$ cat src/rtl/ap_cell_pkg.sv
`default_nettype none
// ---------------------------------------------------------------------------
// Module   : ap_cell_pkg
// Purpose  : Shared opcodes, FSM states and per-cell select codes for the
//            cell_array_rc associative-processor cell array.
// Revision : 1.0  initial release
// ---------------------------------------------------------------------------
package ap_cell_pkg;

  // Command opcodes; encodings 9-15 are unused and behave as NOP.
  typedef enum logic [3:0] {
    OP_NOP    = 4'd0,
    OP_ROW_WR = 4'd1,
    OP_COL_WR = 4'd2,
    OP_COPY_B = 4'd3,
    OP_TAG_WB = 4'd4,
    OP_COPY_A = 4'd5,
    OP_ROW_RD = 4'd6,
    OP_COL_RD = 4'd7,
    OP_SCAN   = 4'd8
  } op_e;

  // Control FSM states.
  typedef enum logic [0:0] {
    ST_IDLE = 1'b0,
    ST_SCAN = 1'b1
  } state_e;

  // Source selected by a single cell on the current edge.
  typedef enum logic [2:0] {
    SEL_HOLD = 3'd0,
    SEL_WR   = 3'd1,
    SEL_QA   = 3'd2,
    SEL_QB   = 3'd3,
    SEL_TAG  = 3'd4
  } sel_e;

  // Tag write-back inversion rule. Without abs_opt, passes 1 and 2 invert.
  // With abs_opt, only negative rows (q_s=1) invert, on passes 2 and 3.
  function automatic logic tag_invert(input logic abs_opt, input logic [2:0] pass,
                                      input logic q_s);
    logic inv;
    if (abs_opt) inv = q_s && ((pass == 3'd2) || (pass == 3'd3));
    else         inv = (pass == 3'd1) || (pass == 3'd2);
    return inv;
  endfunction

endpackage
`default_nettype wire

$ cat src/rtl/cell_array_rc_cell_next.sv
`default_nettype none
// ---------------------------------------------------------------------------
// Module   : cell_next
// Purpose  : Next-state selector for one bit cell of the array.
// Revision : 1.0  initial release
// ---------------------------------------------------------------------------
module cell_next
  import ap_cell_pkg::*;
(
  input  logic       cur_i,
  input  logic       qa_i,
  input  logic       qb_i,
  input  logic       wr_i,
  input  sel_e       sel_i,
  input  logic [2:0] pass_i,
  input  logic       abs_opt_i,
  input  logic       qs_i,
  output logic       next_o
);

  // Pick the cell's next value from the selected source; default is hold.
  always_comb begin
    next_o = cur_i;
    case (sel_i)
      SEL_WR:  next_o = wr_i;
      SEL_QA:  next_o = qa_i;
      SEL_QB:  next_o = qb_i;
      SEL_TAG: next_o = qa_i ^ tag_invert(abs_opt_i, pass_i, qs_i);
      default: next_o = cur_i;
    endcase
  end

endmodule
`default_nettype wire

$ cat src/rtl/cell_array_rc.sv
`default_nettype none
// ---------------------------------------------------------------------------
// Module   : cell_array_rc
// Purpose  : DATA_DEPTH x DATA_WIDTH bit-cell array with row/column write,
//            bulk copy, tagged write-back, row/column read and a full-array
//            row scan over a ready/valid read channel.
// Revision : 1.0  initial release
// ---------------------------------------------------------------------------
module cell_array_rc
  import ap_cell_pkg::*;
#(
  parameter int DATA_WIDTH = 8,
  parameter int DATA_DEPTH = 8,
  parameter int ADDR_WIDTH = 3
) (
  input  logic                             clk,
  input  logic                             rst,
  input  logic                             cmd_valid_i,
  output logic                             cmd_ready_o,
  input  logic [3:0]                       cmd_op_i,
  input  logic [ADDR_WIDTH-1:0]            cmd_addr_i,
  input  logic [DATA_WIDTH-1:0]            wr_row_i,
  input  logic [DATA_DEPTH-1:0]            wr_col_i,
  input  logic [DATA_DEPTH-1:0]            tag_i,
  input  logic [DATA_WIDTH-1:0]            mask_i,
  input  logic [DATA_DEPTH-1:0]            q_s_i,
  input  logic                             abs_opt_i,
  input  logic [2:0]                       pass_i,
  input  logic [DATA_WIDTH*DATA_DEPTH-1:0] q_a_i,
  input  logic [DATA_WIDTH*DATA_DEPTH-1:0] q_b_i,
  output logic [DATA_WIDTH*DATA_DEPTH-1:0] q_o,
  output logic                             rd_valid_o,
  input  logic                             rd_ready_i,
  output logic [DATA_WIDTH-1:0]            rd_row_o,
  output logic [DATA_DEPTH-1:0]            rd_col_o,
  output logic [ADDR_WIDTH-1:0]            rd_idx_o,
  output logic                             err_o
);

  // One extra bit so the limits themselves are representable.
  localparam logic [ADDR_WIDTH:0]   c_depth_lim = (ADDR_WIDTH+1)'(DATA_DEPTH);
  localparam logic [ADDR_WIDTH:0]   c_width_lim = (ADDR_WIDTH+1)'(DATA_WIDTH);
  localparam logic [ADDR_WIDTH-1:0] c_last_row  = ADDR_WIDTH'(DATA_DEPTH - 1);

  state_e                            state_q;
  logic [ADDR_WIDTH-1:0]             scan_cnt_q;
  logic [DATA_WIDTH*DATA_DEPTH-1:0]  array_q;
  logic [DATA_WIDTH*DATA_DEPTH-1:0]  array_d;
  logic                              rd_valid_q;
  logic [DATA_WIDTH-1:0]             rd_row_q;
  logic [DATA_DEPTH-1:0]             rd_col_q;
  logic [ADDR_WIDTH-1:0]             rd_idx_q;
  logic                              err_q;

  logic                              w_accept;
  logic                              w_addr_bad;
  logic                              w_exec;
  logic                              w_row_op;
  logic                              w_col_op;
  logic [ADDR_WIDTH-1:0]             w_rd_ridx;
  logic [DATA_WIDTH-1:0]             w_row_data;
  logic [DATA_DEPTH-1:0]             w_col_data;

  // A new command is taken only in IDLE with the read register free or draining.
  assign cmd_ready_o = rst && (state_q == ST_IDLE) && (!rd_valid_q || rd_ready_i);
  assign w_accept    = cmd_valid_i && cmd_ready_o;

  assign w_row_op   = (cmd_op_i == OP_ROW_WR) || (cmd_op_i == OP_ROW_RD);
  assign w_col_op   = (cmd_op_i == OP_COL_WR) || (cmd_op_i == OP_COL_RD);
  assign w_addr_bad = (w_row_op && ({1'b0, cmd_addr_i} >= c_depth_lim)) ||
                      (w_col_op && ({1'b0, cmd_addr_i} >= c_width_lim));
  assign w_exec     = w_accept && !w_addr_bad;

  // Row to fetch: next scan row while scanning, row 0 when a scan starts.
  always_comb begin
    w_rd_ridx = cmd_addr_i;
    if (state_q == ST_SCAN)          w_rd_ridx = scan_cnt_q + ADDR_WIDTH'(1);
    else if (cmd_op_i == OP_SCAN)    w_rd_ridx = '0;
  end

  // Row and column read multiplexers over the current (pre-write) array.
  always_comb begin
    w_row_data = '0;
    w_col_data = '0;
    for (int r = 0; r < DATA_DEPTH; r++) begin
      if (w_rd_ridx == ADDR_WIDTH'(r)) w_row_data = array_q[r*DATA_WIDTH +: DATA_WIDTH];
      for (int c = 0; c < DATA_WIDTH; c++) begin
        if (cmd_addr_i == ADDR_WIDTH'(c)) w_col_data[r] = array_q[r*DATA_WIDTH + c];
      end
    end
  end

  for (genvar gi = 0; gi < DATA_DEPTH; gi++) begin : g_row
    for (genvar gj = 0; gj < DATA_WIDTH; gj++) begin : g_col
      sel_e w_sel;
      logic w_wr;

      // Decode which source this cell takes for the accepted command.
      always_comb begin
        w_sel = SEL_HOLD;
        w_wr  = (cmd_op_i == OP_COL_WR) ? wr_col_i[gi] : wr_row_i[gj];
        if (w_exec) begin
          case (cmd_op_i)
            OP_ROW_WR: if (cmd_addr_i == ADDR_WIDTH'(gi)) w_sel = SEL_WR;
            OP_COL_WR: if (cmd_addr_i == ADDR_WIDTH'(gj)) w_sel = SEL_WR;
            OP_COPY_A: w_sel = SEL_QA;
            OP_COPY_B: w_sel = SEL_QB;
            OP_TAG_WB: if (tag_i[gi] && mask_i[gj]) w_sel = SEL_TAG;
            default:   w_sel = SEL_HOLD;
          endcase
        end
      end

      cell_next u_cell (
        .cur_i     (array_q[gi*DATA_WIDTH + gj]),
        .qa_i      (q_a_i[gi*DATA_WIDTH + gj]),
        .qb_i      (q_b_i[gi*DATA_WIDTH + gj]),
        .wr_i      (w_wr),
        .sel_i     (w_sel),
        .pass_i    (pass_i),
        .abs_opt_i (abs_opt_i),
        .qs_i      (q_s_i[gi]),
        .next_o    (array_d[gi*DATA_WIDTH + gj])
      );
    end
  end

  // Array storage; every cell reloads from its selector each edge.
  always_ff @(posedge clk) begin
    if (!rst) array_q <= '0;
    else      array_q <= array_d;
  end

  // Control FSM, read-result register and error pulse.
  always_ff @(posedge clk) begin
    if (!rst) begin
      state_q    <= ST_IDLE;
      scan_cnt_q <= '0;
      rd_valid_q <= 1'b0;
      rd_row_q   <= '0;
      rd_col_q   <= '0;
      rd_idx_q   <= '0;
      err_q      <= 1'b0;
    end else begin
      err_q <= w_accept && w_addr_bad;
      case (state_q)
        ST_IDLE: begin
          if (rd_valid_q && rd_ready_i) rd_valid_q <= 1'b0;
          if (w_exec) begin
            case (cmd_op_i)
              OP_ROW_RD: begin
                rd_valid_q <= 1'b1;
                rd_row_q   <= w_row_data;
                rd_col_q   <= '0;
                rd_idx_q   <= cmd_addr_i;
              end
              OP_COL_RD: begin
                rd_valid_q <= 1'b1;
                rd_row_q   <= '0;
                rd_col_q   <= w_col_data;
                rd_idx_q   <= cmd_addr_i;
              end
              OP_SCAN: begin
                rd_valid_q <= 1'b1;
                rd_row_q   <= w_row_data;
                rd_col_q   <= '0;
                rd_idx_q   <= '0;
                scan_cnt_q <= '0;
                state_q    <= ST_SCAN;
              end
              default: ;
            endcase
          end
        end
        ST_SCAN: begin
          if (rd_valid_q && rd_ready_i) begin
            if (scan_cnt_q == c_last_row) begin
              rd_valid_q <= 1'b0;
              scan_cnt_q <= '0;
              state_q    <= ST_IDLE;
            end else begin
              scan_cnt_q <= scan_cnt_q + ADDR_WIDTH'(1);
              rd_row_q   <= w_row_data;
              rd_idx_q   <= scan_cnt_q + ADDR_WIDTH'(1);
            end
          end
        end
        default: state_q <= ST_IDLE;
      endcase
    end
  end

  assign q_o        = array_q;
  assign rd_valid_o = rd_valid_q;
  assign rd_row_o   = rd_row_q;
  assign rd_col_o   = rd_col_q;
  assign rd_idx_o   = rd_idx_q;
  assign err_o      = err_q;

endmodule
`default_nettype wire

$ cat config.mk
export PLATFORM = ihp-sg13g2
export DESIGN_NAME = cell_array_rc
export DESIGN_NICKNAME = d
export VERILOG_FILES = /design/src/rtl/ap_cell_pkg.sv /design/src/rtl/cell_array_rc_cell_next.sv /design/src/rtl/cell_array_rc.sv
export SDC_FILE = /design/constraint.sdc
export NUM_CORES = 1
export LEC_CHECK = 0
export BUFFER_PORTS_ARGS = -buffer_cell sg13g2_buf_4
export CAP_MARGIN = 20
export CORE_MARGIN = 22
export CORE_UTILIZATION = 35
export DETAILED_ROUTE_END_ITERATION = 10
export PLACE_DENSITY = 0.58
export REMOVE_ABC_BUFFERS = 1
export SETUP_SLACK_MARGIN = 0.3
export SLEW_MARGIN = 25
export SYNTH_ARGS = -nofsm -noshare
export SYNTH_HDL_FRONTEND = slang
export SYNTH_SLANG_ARGS = --single-unit
$ cat constraint.sdc
create_clock -name clk -period 4 [get_ports clk]
set_clock_uncertainty 0.1 [all_clocks]
set_input_delay 0.4 -clock clk [delete_from_list [all_inputs] [get_ports clk]]
set_output_delay 0.4 -clock clk [all_outputs]
set_load 0.01 [all_outputs]
-- Yosys cells after proc, flatten, opt, wreduce, memory -nomap -nowiden
Cells that the tools add are included.
- word-level logic and storage cells: 1082
- output and inout bits: 86
- register bits after elaboration: 88
- input port bits: 183
- mux-type cells: 501
- bitwise logic cells: 65
- equality and inequality tests: 289
- add/subtract/negate cells: 1
- reductions and logical operators: 156
- operator list (operator ; count):
    $pmux 3 s5 ; 56
    $mux 3 ; 137
    $eq 3x2->1 const B ; 134
    $pmux 1 s4 ; 64
    $reduce_bool 4->1 ; 64
    $eq 3x3->1 const B ; 73
    $mux 1 ; 217
    $eq 3x1->1 const B ; 67
    $pmux 3 s4 ; 8
    $mux 8 ; 11
    $logic_and 1x1->1 ; 76
    $xor 1x1->1 ; 64
    $pmux 8 s2 ; 3
    $pmux 3 s2 ; 3
    $eq 4x3->1 const B ; 4
    $eq 4x2->1 const B ; 2
    $reduce_and 4->1 ; 2
    $logic_not 3->1 ; 2
    $ne 2x1->1 const B ; 3
    $ne 3x2->1 const B ; 2
    $reduce_and 3->1 ; 2
    $reduce_or 2->1 ; 3
    $eq 4x1->1 const B ; 1
    $eq 4x4->1 const B ; 1
    other kinds (9) ; 13

-- Depth between registers and ports, before layout
Gate-level depths: netlist of run 1.
- depth after elaboration: 15
- depth in mapped cells: 11

-- Hierarchy
Synthesis of run 1 repeated with hierarchy kept, for this count alone.
- cell total of the unflattened synthesis: 1850
- area total of the unflattened synthesis: 21887.6 µm²
- modules (own cells, without submodules) (module ; cells an instance ; seq. area each (µm²) ; area each (µm²) ; instances):
    cell_next ; 18 ; 0.0 ; 177.8 ; 64
    cell_array_rc ; 698 ; 4311.0 ; 10510.1 ; 1

-- Worst setup path before layout of run 1
Ideal clock, no wire load.
- path type: in2reg
- start point: input port cmd_addr_i[0]
- end point: register array_q[56], in the netlist q_o[56]
- required time: 3.774 ns
- stages on the path: 10
- setup slack: 2.289 ns
- path buffers: 4
- arrival: 1.485 ns
- cell sequence: buf_4 nor3_2 nand3_1 buf_4 o21ai_1 buf_8 buf_4 mux2_1 a221oi_1 a21oi_1
- longest elaborated chain between the ends: 6
- ends and longest elaborated chain (what ; line ; RTL):
    start: declaration ; cell_array_rc.sv:21 ; input logic [ADDR_WIDTH-1:0] cmd_addr_i,
    $eq 3x3->1 or $logic_not 3->1 (tied branches) ; cell_array_rc.sv:104, cell_array_rc.sv:105 ;
    $mux 1 (on tied branches) ; cell_array_rc.sv:104, cell_array_rc.sv:105 ;
    $pmux 3 s5 (*) ; cell_array_rc.sv:103 ; case (cmd_op_i)
    $mux 3 (*) ; cell_array_rc.sv:102 ; if (w_exec) begin
    $eq 3x3->1 (tied with other cells) ; cell_array_rc_cell_next.sv:24 ; case (sel_i)
    $pmux 1 s4 or $reduce_bool 4->1 (tied branches) ; -- ;
    end signal: assignment ; cell_array_rc.sv:131 ; else array_q <= array_d;
    end: declaration ; cell_array_rc.sv:47 ; logic [DATA_WIDTH*DATA_DEPTH-1:0] array_q;
Mark *: on every way between the ends. The rest lies on a longest branch, timed or not.
A chain may end at the register's enable or synchronous reset.

-- Worst setup path after layout of run 1
- start point: register rd_valid_q, in the netlist rd_valid_o
- end point: register array_q[34], in the netlist q_o[34]
- longest elaborated chain between the ends: 7
- ends and longest elaborated chain (what ; line ; RTL):
    start: declaration ; cell_array_rc.sv:49 ; logic rd_valid_q;
    start signal: assignment ; cell_array_rc.sv:139 ; rd_valid_q <= 1'b0;
    start signal: assignment ; cell_array_rc.sv:148 ; if (rd_valid_q && rd_ready_i) rd_valid_q <= 1'b0;
    start signal: assignment ; cell_array_rc.sv:152 ; rd_valid_q <= 1'b1;
    $logic_not 1->1 (*) ; cell_array_rc.sv:65 ; assign cmd_ready_o = rst && (state_q == ST_IDLE) && (!rd_valid_q || rd_ready_i);
    $logic_or 1x1->1 (*) ; cell_array_rc.sv:65 ;
    $logic_and 1x1->1 (*) ; cell_array_rc.sv:65 ;
    $logic_and 1x1->1 (*) ; cell_array_rc.sv:66 ; assign w_accept = cmd_valid_i && cmd_ready_o;
    $mux 3 (*) ; cell_array_rc.sv:102 ;
    $eq 3x3->1 (tied with other cells) ; cell_array_rc_cell_next.sv:24 ;
    $pmux 1 s4 or $reduce_bool 4->1 (tied branches) ; -- ;
Marked as above.

==> results.cfg, run 1 <==
[global_route]
pin_count_of_the_biggest_net_entering_global_routing = 17
first_pass_grt_wire_length_mm = 104
groute.usage.overall_pct = 13.2
antenna_found_initial = 0
grt_remaining_overflow = 0
grt_pass1_vias = 12200

[critical_path]
crit_path_cell_trace = nand2b_1, nand3_1, buf_1, buf_1, buf_1, buf_1, buf_1, buf_1, nor2_1, a221oi_1, a21oi_1
most_common_cell_on_crit_path = sg13g2_buf_1
cpMaxStageDelayCell = sg13g2_nand2b_1
rr_worst_depth = 11
cp_startpoint_kind = register
required_ps = 4070
crit_type = register to register
critical-path-max-stage-delay_ps = 240
timing.critical_path.to_type = register
arrival_ps = 2450
critPathMaxFanout = 8

[flow_run]
maxCapViolations = 0

[drt]
pre_antenna_drt_iters = 5
drc_errors = 0
drt_initial_violations = 1361
post_drt_wl_per_cell_um = 44.5
antenna_violating_nets_post_route = 0
num_vias = 12500
route.final.wire_length_mm = 75.3
vias_per_cell = 7.41

[sta]
drv_fanout = 1
setup-tns-final_ps = 0
hold_violations = 0
timing.final.crit_share_pct = 59.5
slew_headroom_pct = 65.5
rsz0062_at_grt = false
tightestPinTransition_ps = 866
max_freq_ghz = 0.420
final_period_minus_worst_setup_slack_ps = 2380
whs_ps = 148
setup_viol = 0
final_report_max_slew_violation_count = 0

[clocking]
number_of_cts_inserted_buffers = 17
clock-root-buffer = sg13g2_buf_8
numClockSinks = 88
ctsLongestPathBuffers = 2
tritoncts_clock_tree = done
worst_setup_hold_path_clk_slew_ps = 30
clk-insertion-delay-late_ps = 320
ctsResizeCount = 0
cts.htree.levels = 4
cts.repair_timing.setup_buffer_count = 0
cts_hold_buffers = 0

[outcome]
failed_checks = fanout limit
status = finished, violations left

[layout]
layout-drive-gt1-share_pct = 17.6
utilization_after_layout_pct = 43.2
fin_cells = 1693
fin_nets = 1870
antennaDiodeCount = 0
synthToLayoutAreaGrowth_pct = 22.8
fillers = 3274

[yosys]
synth_top_area_cell = sg13g2_dfrbpq_1
syn_inst = 1419
yosys_warnings = 1
synthesis.area_per_instance_um2 = 12.8
postSynth.topFlopCell = sg13g2_dfrbpq_1
synth_top_area_share_pct = 23.8
syn_area_um2 = 18100
yosys.cell_count.top_type = sg13g2_buf_1
distinct_cells_synth = 39
ys_top_cells_by_count = 165 x sg13g2_buf_1, 151 x sg13g2_a22oi_1, 148 x sg13g2_a21oi_1
number_of_flip_flops_and_latches_in_the_synthesized_netlist = 88
synth_seq_area_share_pct = 23.8
synth_top_cells_by_area = sg13g2_dfrbpq_1 24%, sg13g2_a22oi_1 9.0%, sg13g2_a221oi_1 8.5%, sg13g2_a21oi_1 7.4%, sg13g2_buf_1 6.6%

[floorplan]
io_pins = 269
placement_rows = 60
tapCellCount = 0
core_region_area_um2 = 51600
initial_core_util_pct = 35.1
die_y_um = 272
die_area_um2 = 73800
dieWidth_um = 272

[hold_path]
whs_path_depth = 2
min-delay-path-class = input port to register

[power_and_ir_drop]
power.leakage_nw = 1950
ir_worst_vdd_mv = 2.31
pwr_density_cell_nw_per_um2 = 124

[placement]
io_buffer_count = 267
place_hpwl_mm = 62.1
final_estimated_routing_congestion_in_global_placement = 0.607
dp.cells = 1668
-- sequential cells by signal (all words and copies together), names as in the netlist --
register	count
state_q	1
rd_idx_o	3
q_o	64
rd_col_o	8
rd_row_o	8
rd_valid_o	1
scan_cnt_q	3
-- metrics by stage --
step	power, W	setup WS [ps]	area [µm²]
detailed placement	0.00183	1360	21500
global route	0.00286	1410	22300
CTS	0.00276	1690	22300
global placement	0.00182	1420	21500
floorplan	0.00150	-233	16600
finish	0.00277	1620	22300
-- critical path: cells and delay by family, from the launching register on --
kind | cells | cell delay [ps]
AND/OR/NAND/NOR | 3 | 440
AO/OA/AOI/OAI | 2 | 250
flip-flops | 1 | 220
buffers and inverters | 6 | 1210
-- layout make-up --
type / count / area, µm² / area share [%]
clock buffers: 17 / 749 / 3.36
clock inverters: 8 / 43.5 / 0.196
multi-input cells: 1046 / 11400 / 51.3
repair buffers: 408 / 4900 / 22.0
flip-flops and latches: 88 / 4310 / 19.4
inverters: 37 / 201 / 0.904
tie cells: 89 / 646 / 2.90
-- metal layers --
metal,track usage [%],wire length (µm),part of all wire [%],up-vias
Metal4,1.94,7520,10,57
Metal5,0.258,657,0.87,-
Metal2,29.2,31800,42,5900
Metal3,22.1,35300,47,864
Metal1,-,-,-,5718
-- cells in the final DEF, fill, tap and decap left out --
| cell type | synthesis | final |
|---|---|---|
| sg13g2_buf_4 | 16 | 267 |
| sg13g2_a22oi_1 | 151 | 151 |
| sg13g2_a21oi_1 | 148 | 148 |
| sg13g2_buf_1 | 165 | 141 |
| sg13g2_a221oi_1 | 106 | 106 |
| sg13g2_nor2_1 | 98 | 98 |
| sg13g2_o21ai_1 | 93 | 93 |
| sg13g2_dfrbpq_1 | 88 | 88 |
| sg13g2_tiehi | 1 | 88 |
| sg13g2_nand2_1 | 77 | 77 |
| sg13g2_xnor2_1 | 53 | 53 |
| sg13g2_mux2_1 | 48 | 48 |
| sg13g2_inv_1 | 37 | 45 |
| sg13g2_a21o_1 | 45 | 45 |
| sg13g2_nand4_1 | 38 | 38 |
| sg13g2_nand3_1 | 29 | 29 |
| sg13g2_and2_1 | 26 | 26 |
| sg13g2_nor2b_1 | 25 | 25 |
| sg13g2_nand2b_1 | 18 | 18 |
| sg13g2_nor3_1 | 17 | 17 |
| sg13g2_buf_16 | 1 | 16 |
| sg13g2_and3_1 | 15 | 15 |
| sg13g2_or2_1 | 11 | 11 |
| sg13g2_xor2_1 | 10 | 10 |
| sg13g2_mux4_1 | 7 | 7 |
| sg13g2_nand3b_1 | 6 | 6 |
| sg13g2_a21oi_2 | 6 | 6 |
| sg13g2_nor4_1 | 5 | 5 |
| sg13g2_or4_1 | 4 | 4 |
| sg13g2_nor2b_2 | 3 | 3 |
| sg13g2_nor2_2 | 2 | 2 |
| sg13g2_or3_1 | 1 | 1 |
| sg13g2_nor3_2 | 1 | 1 |
| sg13g2_nor4_2 | 1 | 1 |
| sg13g2_nand2_2 | 1 | 1 |
| sg13g2_and4_1 | 1 | 1 |
| sg13g2_tielo | 1 | 1 |
| sg13g2_buf_8 | 9 | 1 |
-- power breakdown --
group / internal (W) / switching, W / total, W
Sequential: 0.00122 / 0.0000335 / 0.00126
Combinational: 0.000243 / 0.000331 / 0.000575
Clock: 0.000606 / 0.000330 / 0.000938
-- final timing paths --
check                   start           to  slack (ps)
setup / recovery   rd_valid_o      q_o[34]        1620
hold / removal            rst      state_q         150
setup reg to reg   rd_valid_o      q_o[34]        1620
hold reg to reg   rd_idx_o[0]  rd_idx_o[0]         190
-- logic make-up after synthesis --
kind of cell	synth area share (%)
and+or+nand+nor	18.4
AOI/OAI and AO/OA	33.2
other	0.0801
DFF	23.8
buffers and inverters	13.2
muxes	6.28
xor gates and xnor gates	5.04
(Power assumes the default switching activity.)
==> run 2, diff against run 1 <==
--- a/config.mk
+++ b/config.mk
@@ -10,7 +10,7 @@
 export CORE_MARGIN = 22
 export CORE_UTILIZATION = 35
 export DETAILED_ROUTE_END_ITERATION = 10
-export PLACE_DENSITY = 0.58
+export PLACE_DENSITY = 0.6
 export REMOVE_ABC_BUFFERS = 1
 export SETUP_SLACK_MARGIN = 0.3
 export SLEW_MARGIN = 25
==> constraint.sdc (replaced) <==
create_clock -name clk -period 2.1 [get_ports clk]
set_clock_uncertainty 0.1 [all_clocks]
set_input_delay 0.21 -clock clk [delete_from_list [all_inputs] [get_ports clk]]
set_output_delay 0.21 -clock clk [all_outputs]
set_load 0.01 [all_outputs]
==> run 2 against run 1 <==
Effect of this change:
- the flow still finishes with violations (fanout limit)
- worst hold slack got worse by 130 ps
- global-route usage decreased by 0.096 points
- fmax increased by 37%
- non-clock buffer count increased by 77
- critical path type unchanged
- largest cell class unchanged
- largest power group unchanged
- sequential cell count unchanged
==> results.cfg, run 2 (synthesis results as in run 1) <==
[layout]
layout.cells.most_common = sg13g2_buf_4
antennaDiodeCount = 0
largest_register_ffs = 64
fin_nets = 1947
mostFrequentLayoutCells = 269 x sg13g2_buf_4, 175 x sg13g2_buf_1, 151 x sg13g2_a22oi_1
fin_cells = 1770
layout-drive-gt1-share_pct = 19.5
synthToLayoutAreaGrowth_pct = 26.8

[floorplan]
die_y_um = 272
tapCellCount = 0
die_area_um2 = 73800
dieWidth_um = 272
core_region_area_um2 = 51600
io_pins = 269
initial_core_util_pct = 35.1
placement_rows = 60

[clocking]
number_of_cts_inserted_buffers = 17
clock-root-buffer = sg13g2_buf_8
tritoncts_clock_tree = done
numClockSinks = 88
ctsLongestPathBuffers = 2
clk-insertion-delay-late_ps = 310
cts.htree.levels = 4
worst_setup_hold_path_clk_slew_ps = 30

[hold_path]
hp-start = q_a_i[36]
min-delay-path-class = input port to register
whs_path_depth = 3

[sta]
tightestPinTransition_ps = 606
setup_viol = 0
max_freq_ghz = 0.575
final_period_minus_worst_setup_slack_ps = 1740
timing.final.crit_share_pct = 82.8
hold_violations = 0
slew_headroom_pct = 75.8
final_report_max_slew_violation_count = 0
final_critical_path_setup_slack_ps = 361
drv_fanout = 1
rsz0062_at_grt = true

[power_and_ir_drop]
pwr_density_cell_nw_per_um2 = 230
clock_network_fraction_of_total_power_pct = 33.3
power_switching_share_pct = 24.7
power.leakage_nw = 1900
pwr-share-comb_pct = 21.4
share_seq_of_total_power_pct = 45.4
total_switching_power_w = 0.00130
ir_worst_vdd_mv = 5.27
cell_int_power_w = 0.00398

[placement]
detailedPlace.worstSlack_ps = 174
place_hpwl_mm = 62.2
final_estimated_routing_congestion_in_global_placement = 0.604
dp.cells = 1739
io_buffer_count = 267

[outcome]
status = finished, violations left
failed_checks = fanout limit

[global_route]
groute.usage.overall_pct = 13.1
grt_remaining_overflow = 0
grt_pass1_vias = 12400
first_pass_grt_wire_length_mm = 104
antenna_found_initial = 0
pin_count_of_the_biggest_net_entering_global_routing = 17

[drt]
antenna_violating_nets_post_route = 0
vias_per_cell = 7.16
post_drt_wl_per_cell_um = 42.1
route.final.wire_length_mm = 74.5
detailroute.wirelength.metal3_mm = 36.0
drt_initial_violations = 1258
drc_errors = 0
topRoutingLayerUsed = Metal5
pre_antenna_drt_iters = 5
metal2_length_mm = 31.2
dr_wl_metal4_mm = 6.94
num_vias = 12700

[critical_path]
required_ps = 2180
crit_type = register to register
worst_setup_path_startpoint = state_q
rr_worst_depth = 9
critPathMaxFanout = 8
timing.critical_path.to_type = register
worst_r2r_startpoint = state_q
cp_startpoint_kind = register
arrival_ps = 1820

[flow_run]
maxCapViolations = 0
run 2: worst max-delay path, cell delays in order, from the launching register on:
cell and delay (ps):
sg13g2_dfrbpq_1 230, sg13g2_buf_2 140, sg13g2_buf_1 110, sg13g2_nand2b_1 110, sg13g2_a21o_2 200, sg13g2_a221oi_1 150
sg13g2_buf_2 130, sg13g2_a22oi_1 100, sg13g2_a221oi_1 230, sg13g2_a21o_1 120
run 2: cell type report:
| type | count | area, µm² |
|---|---|---|
| Multi-Input combinational cell | 1046 | 11400 |
| Inverter | 37 | 201 |
| Clock buffer | 17 | 749 |
| Clock inverter | 8 | 43.5 |
| Timing Repair Buffer | 485 | 5600 |
| Sequential cell | 88 | 4310 |
| Tie cell | 89 | 646 |
| Fill cell | 3306 | 28600 |
run 2: repair_timing:
action,in CTS,in global routing
pin swaps,3,3
setup buffers,1,3
hold buffers,2,0
setup endpoints to repair,3,17
resized for setup,0,9
endpoints found under the hold margin,5,0
run 2: per-layer routing:
metal / up-vias / track usage (%)
Metal5: - / 0
Metal4: 39 / 1.18
Metal3: 805 / 22.8
Metal2: 5955 / 29.0
Metal1: 5868 / -
run 2: path summary, 6_finish.rpt:
check / to / slack, ps
max: rd_row_o[0] / 360
min: q_o[36] / 20
max reg2reg: rd_row_o[0] / 360
min reg2reg: rd_idx_o[0] / 200
run 2: stage by stage:
step | instance area [µm²] | power [W] | hold slack, ps | TNS [ps] | util [%]
CTS | 22900 | 0.00526 | 1.85 | 0 | 44.5
global placement | 22100 | 0.00350 | 187 | 0 | 42.9
floorplan | 16600 | 0.00286 | 188 | -93520 | -
global route | 23000 | 0.00543 | 2.61 | 0 | 44.6
detailed placement | 22100 | 0.00350 | 194 | 0 | 42.9
finish | 23000 | 0.00528 | 16.9 | 0 | 44.6
run 2: power groups by stage:
stage | clock [W] | sequential [W] | combinational (W)
6_report | 0.00176 | 0.00240 | 0.00113
5_1_grt | 0.00183 | 0.00240 | 0.00120
4_1_cts | 0.00177 | 0.00239 | 0.00110
3_5_place_dp | 0 | 0.00242 | 0.00109
3_3_place_gp | 0 | 0.00242 | 0.00109
2_1_floorplan | 0 | 0.00239 | 0.000479
==> run 3, diff against run 2 <==
--- a/config.mk
+++ b/config.mk
@@ -5,12 +5,13 @@
 export SDC_FILE = /design/constraint.sdc
 export NUM_CORES = 1
 export LEC_CHECK = 0
+export ABC_AREA = 1
 export BUFFER_PORTS_ARGS = -buffer_cell sg13g2_buf_4
 export CAP_MARGIN = 20
 export CORE_MARGIN = 22
 export CORE_UTILIZATION = 35
 export DETAILED_ROUTE_END_ITERATION = 10
-export PLACE_DENSITY = 0.6
+export PLACE_DENSITY = 0.58
 export REMOVE_ABC_BUFFERS = 1
 export SETUP_SLACK_MARGIN = 0.3
 export SLEW_MARGIN = 25
==> constraint.sdc (replaced) <==
create_clock -name clk -period 1.8 [get_ports clk]
set_clock_uncertainty 0.1 [all_clocks]
set_input_delay 0.18 -clock clk [delete_from_list [all_inputs] [get_ports clk]]
set_output_delay 0.18 -clock clk [all_outputs]
set_load 0.01 [all_outputs]
==> run 3 against run 2 <==
Effect of this change:
- the run still ends with fanout limit unresolved
- setup slack got worse by 300 ps
- synthesized area is 5.7% lower
- cell area up 11%
- worst hold slack better by 23 ps
- global-route usage shrank 0.36 points
- highest routed layer unchanged
- largest cell class unchanged
- sequential cell count did not move
- count of clock-buffer cells in the layout stayed put
- first-iteration DRC count is 20% lower
==> results.cfg, run 3 <==
[critical_path]
critPathMaxFanout = 7
cp_startpoint_kind = register
arrival_ps = 1820
crit_path_cell_trace = inv_16, nand2_2, a21oi_2, nand2_2, buf_8, buf_16, buf_1, nor2b_1, buf_4, buf_8, nand2_2, nand2_2, a21oi_2, nor4_2, a21oi_1
crit_type = register to register
required_ps = 1880
critical-path-max-stage-delay_ps = 240
cpMaxStageDelayCell = sg13g2_dfrbpq_2
timing.critical_path.to_type = register
most_common_cell_on_crit_path = sg13g2_nand2_2

[layout]
layout-drive-gt1-share_pct = 33.8
fin_nets = 2230
multi_input_comb_area_um2 = 11400
fillers = 2922
final-seq-area_um2 = 4310
mostFrequentLayoutCells = 285 x sg13g2_buf_4, 197 x sg13g2_nand2_1, 166 x sg13g2_o21ai_1
fin_cells = 2053
synthToLayoutAreaGrowth_pct = 49.5
largest_register_ffs = 64
layout.cells.most_common = sg13g2_buf_4
antennaDiodeCount = 0

[yosys]
syn_inst = 1538
syn_area_um2 = 17100
number_of_flip_flops_and_latches_in_the_synthesized_netlist = 88
synth_top_area_share_pct = 25.2
synth_seq_area_share_pct = 25.2
distinct_cells_synth = 35
yosys_warnings = 1
synth_top_cells_by_area = sg13g2_dfrbpq_1 25%, sg13g2_nand2_1 11%, sg13g2_o21ai_1 8.8%, sg13g2_nor2_1 7.3%, sg13g2_a21oi_1 7.1%
yosys.cell_count.top_type = sg13g2_nand2_1
synth_top_area_cell = sg13g2_dfrbpq_1
synthesis.area_per_instance_um2 = 11.1
postSynth.topFlopCell = sg13g2_dfrbpq_1
ys_top_cells_by_count = 266 x sg13g2_nand2_1, 171 x sg13g2_nor2_1, 166 x sg13g2_o21ai_1

[global_route]
groute.usage.overall_pct = 12.7
grt_pass1_vias = 12100
antenna_found_initial = 0
first_pass_grt_wire_length_mm = 96.3
pin_count_of_the_biggest_net_entering_global_routing = 17
grt_remaining_overflow = 0

[sta]
timing.final.crit_share_pct = 96.5
hold_violations = 0
slew_headroom_pct = 83.4
setup_viol = 0
rsz0062_at_grt = true
max_freq_ghz = 0.576
whs_ps = 40.2
drv_fanout = 1
final_period_minus_worst_setup_slack_ps = 1740
final_report_max_slew_violation_count = 0
tightestPinTransition_ps = 417

[floorplan]
die_area_um2 = 70300
tapCellCount = 0
core_region_area_um2 = 48400
initial_core_util_pct = 35.3
dieWidth_um = 265
die_y_um = 265
io_pins = 269
placement_rows = 58

[outcome]
failed_checks = fanout limit
status = finished, violations left

[power_and_ir_drop]
power_total_w = 0.00627
pwr_density_cell_nw_per_um2 = 245
ir_worst_vdd_mv = 20.7
power.leakage_nw = 1620

[clocking]
ctsLongestPathBuffers = 2
number_of_cts_inserted_buffers = 17
cts.htree.levels = 4
clock-root-buffer = sg13g2_buf_8
numClockSinks = 88
worst_setup_hold_path_clk_slew_ps = 30
tritoncts_clock_tree = done
clk-insertion-delay-late_ps = 310

[placement]
place_hpwl_mm = 56.4
dp.cells = 1922
io_buffer_count = 267
final_estimated_routing_congestion_in_global_placement = 0.588

[drt]
num_vias = 12500
post_drt_wl_per_cell_um = 34.0
vias_per_cell = 6.07
route.final.wire_length_mm = 69.7
drc_errors = 0
pre_antenna_drt_iters = 4
antenna_violating_nets_post_route = 0
drt_initial_violations = 1009

[hold_path]
min-delay-path-class = input port to register

[flow_run]
maxCapViolations = 0
run 3: changes by cell type in the layout (fill, tap and decap cells not counted), sizes merged, moves of 30 or more:
cell    change
buf        +63
inv       +106
mux2       -48
o21ai      +73
a21o       -45
nand2     +198
nor2b      +45
nor4       +31
nor2       +89
a221oi     -98
xnor2      -41
nand3      +57
nor3       +30
a22oi     -111
run 3: path summary, 6_finish.rpt:
| check | from | to | slack [ps] | cells past startpoint |
|---|---|---|---|---|
| worst min register to register | rd_col_o[7] | rd_col_o[7] | 210 | 2 |
| worst min-delay path | q_a_i[3] | q_o[3] | 40 | 3 |
| worst max-delay path | state_q | q_o[33] | 60 | 15 |
| worst max register to register | state_q | q_o[33] | 60 | 15 |
run 3: kinds of logic (layout without fill, tap and decap cells):
family / after synthesis / after routing / share of synthesized area [%]
AOI/OAI and AO/OA: 361 / 361 / 20.3
xor gates and xnor gates: 22 / 22 / 1.87
buffers and inverters: 289 / 717 / 14.3
DFF: 88 / 88 / 25.2
other: 2 / 89 / 0.0849
and+or+nand+nor: 776 / 776 / 38.2
run 3: worst max-delay path: cells and delay by family (launching register included):
family                 cells  cell delay [ps]
flip-flops                 1              240
AND/OR/NAND/NOR            6              530
buffers and inverters      6              550
AO/OA/AOI/OAI              3              200
run 3: where the power goes:
| group | internal, W | switching, W |
|---|---|---|
| clock | 0.00135 | 0.000727 |
| sequential | 0.00273 | 0.0000723 |
| combinational | 0.000693 | 0.000704 |
| total | 0.00477 | 0.00150 |
run 3: cell type report:
type | count | area share, %
multi-input cells | 1159 | 44.5
flip-flops and latches | 88 | 16.9
tie cells | 89 | 2.53
clock buffers | 17 | 2.93
repair buffers | 549 | 29.6
inverters | 143 | 3.46
clock inverters | 8 | 0.170
run 3: stage by stage:
stage / utilization, % / setup slack (ps) / cell area, µm² / setup TNS [ps]
2_1_floorplan: - / -944 / 16200 / -57210
3_3_place_gp: 44.7 / -31.8 / 21700 / -136
3_5_place_dp: 44.7 / -38.5 / 21700 / -214
4_1_cts: 49.7 / 155 / 24100 / 0
5_1_grt: 52.8 / -58.0 / 25600 / -203
6_report: 52.8 / 62.4 / 25600 / 0
run 3: timing repair:
item                       4_1_cts  5_1_grt
hold endpoints to repair         3        0
pin swaps                       54       92
setup endpoints to repair       72       77
setup buffers                   55       48
gates cloned                     0        0
resized for setup              165      191
hold buffers                     3        0
run 3: routing by layer:
layer	vias up	global-route usage, %	wire [µm]
Metal1	6078	-	-
Metal2	5760	28.5	31400
Metal3	608	22.1	33500
Metal4	12	1.00	4860
Metal5	-	0	39
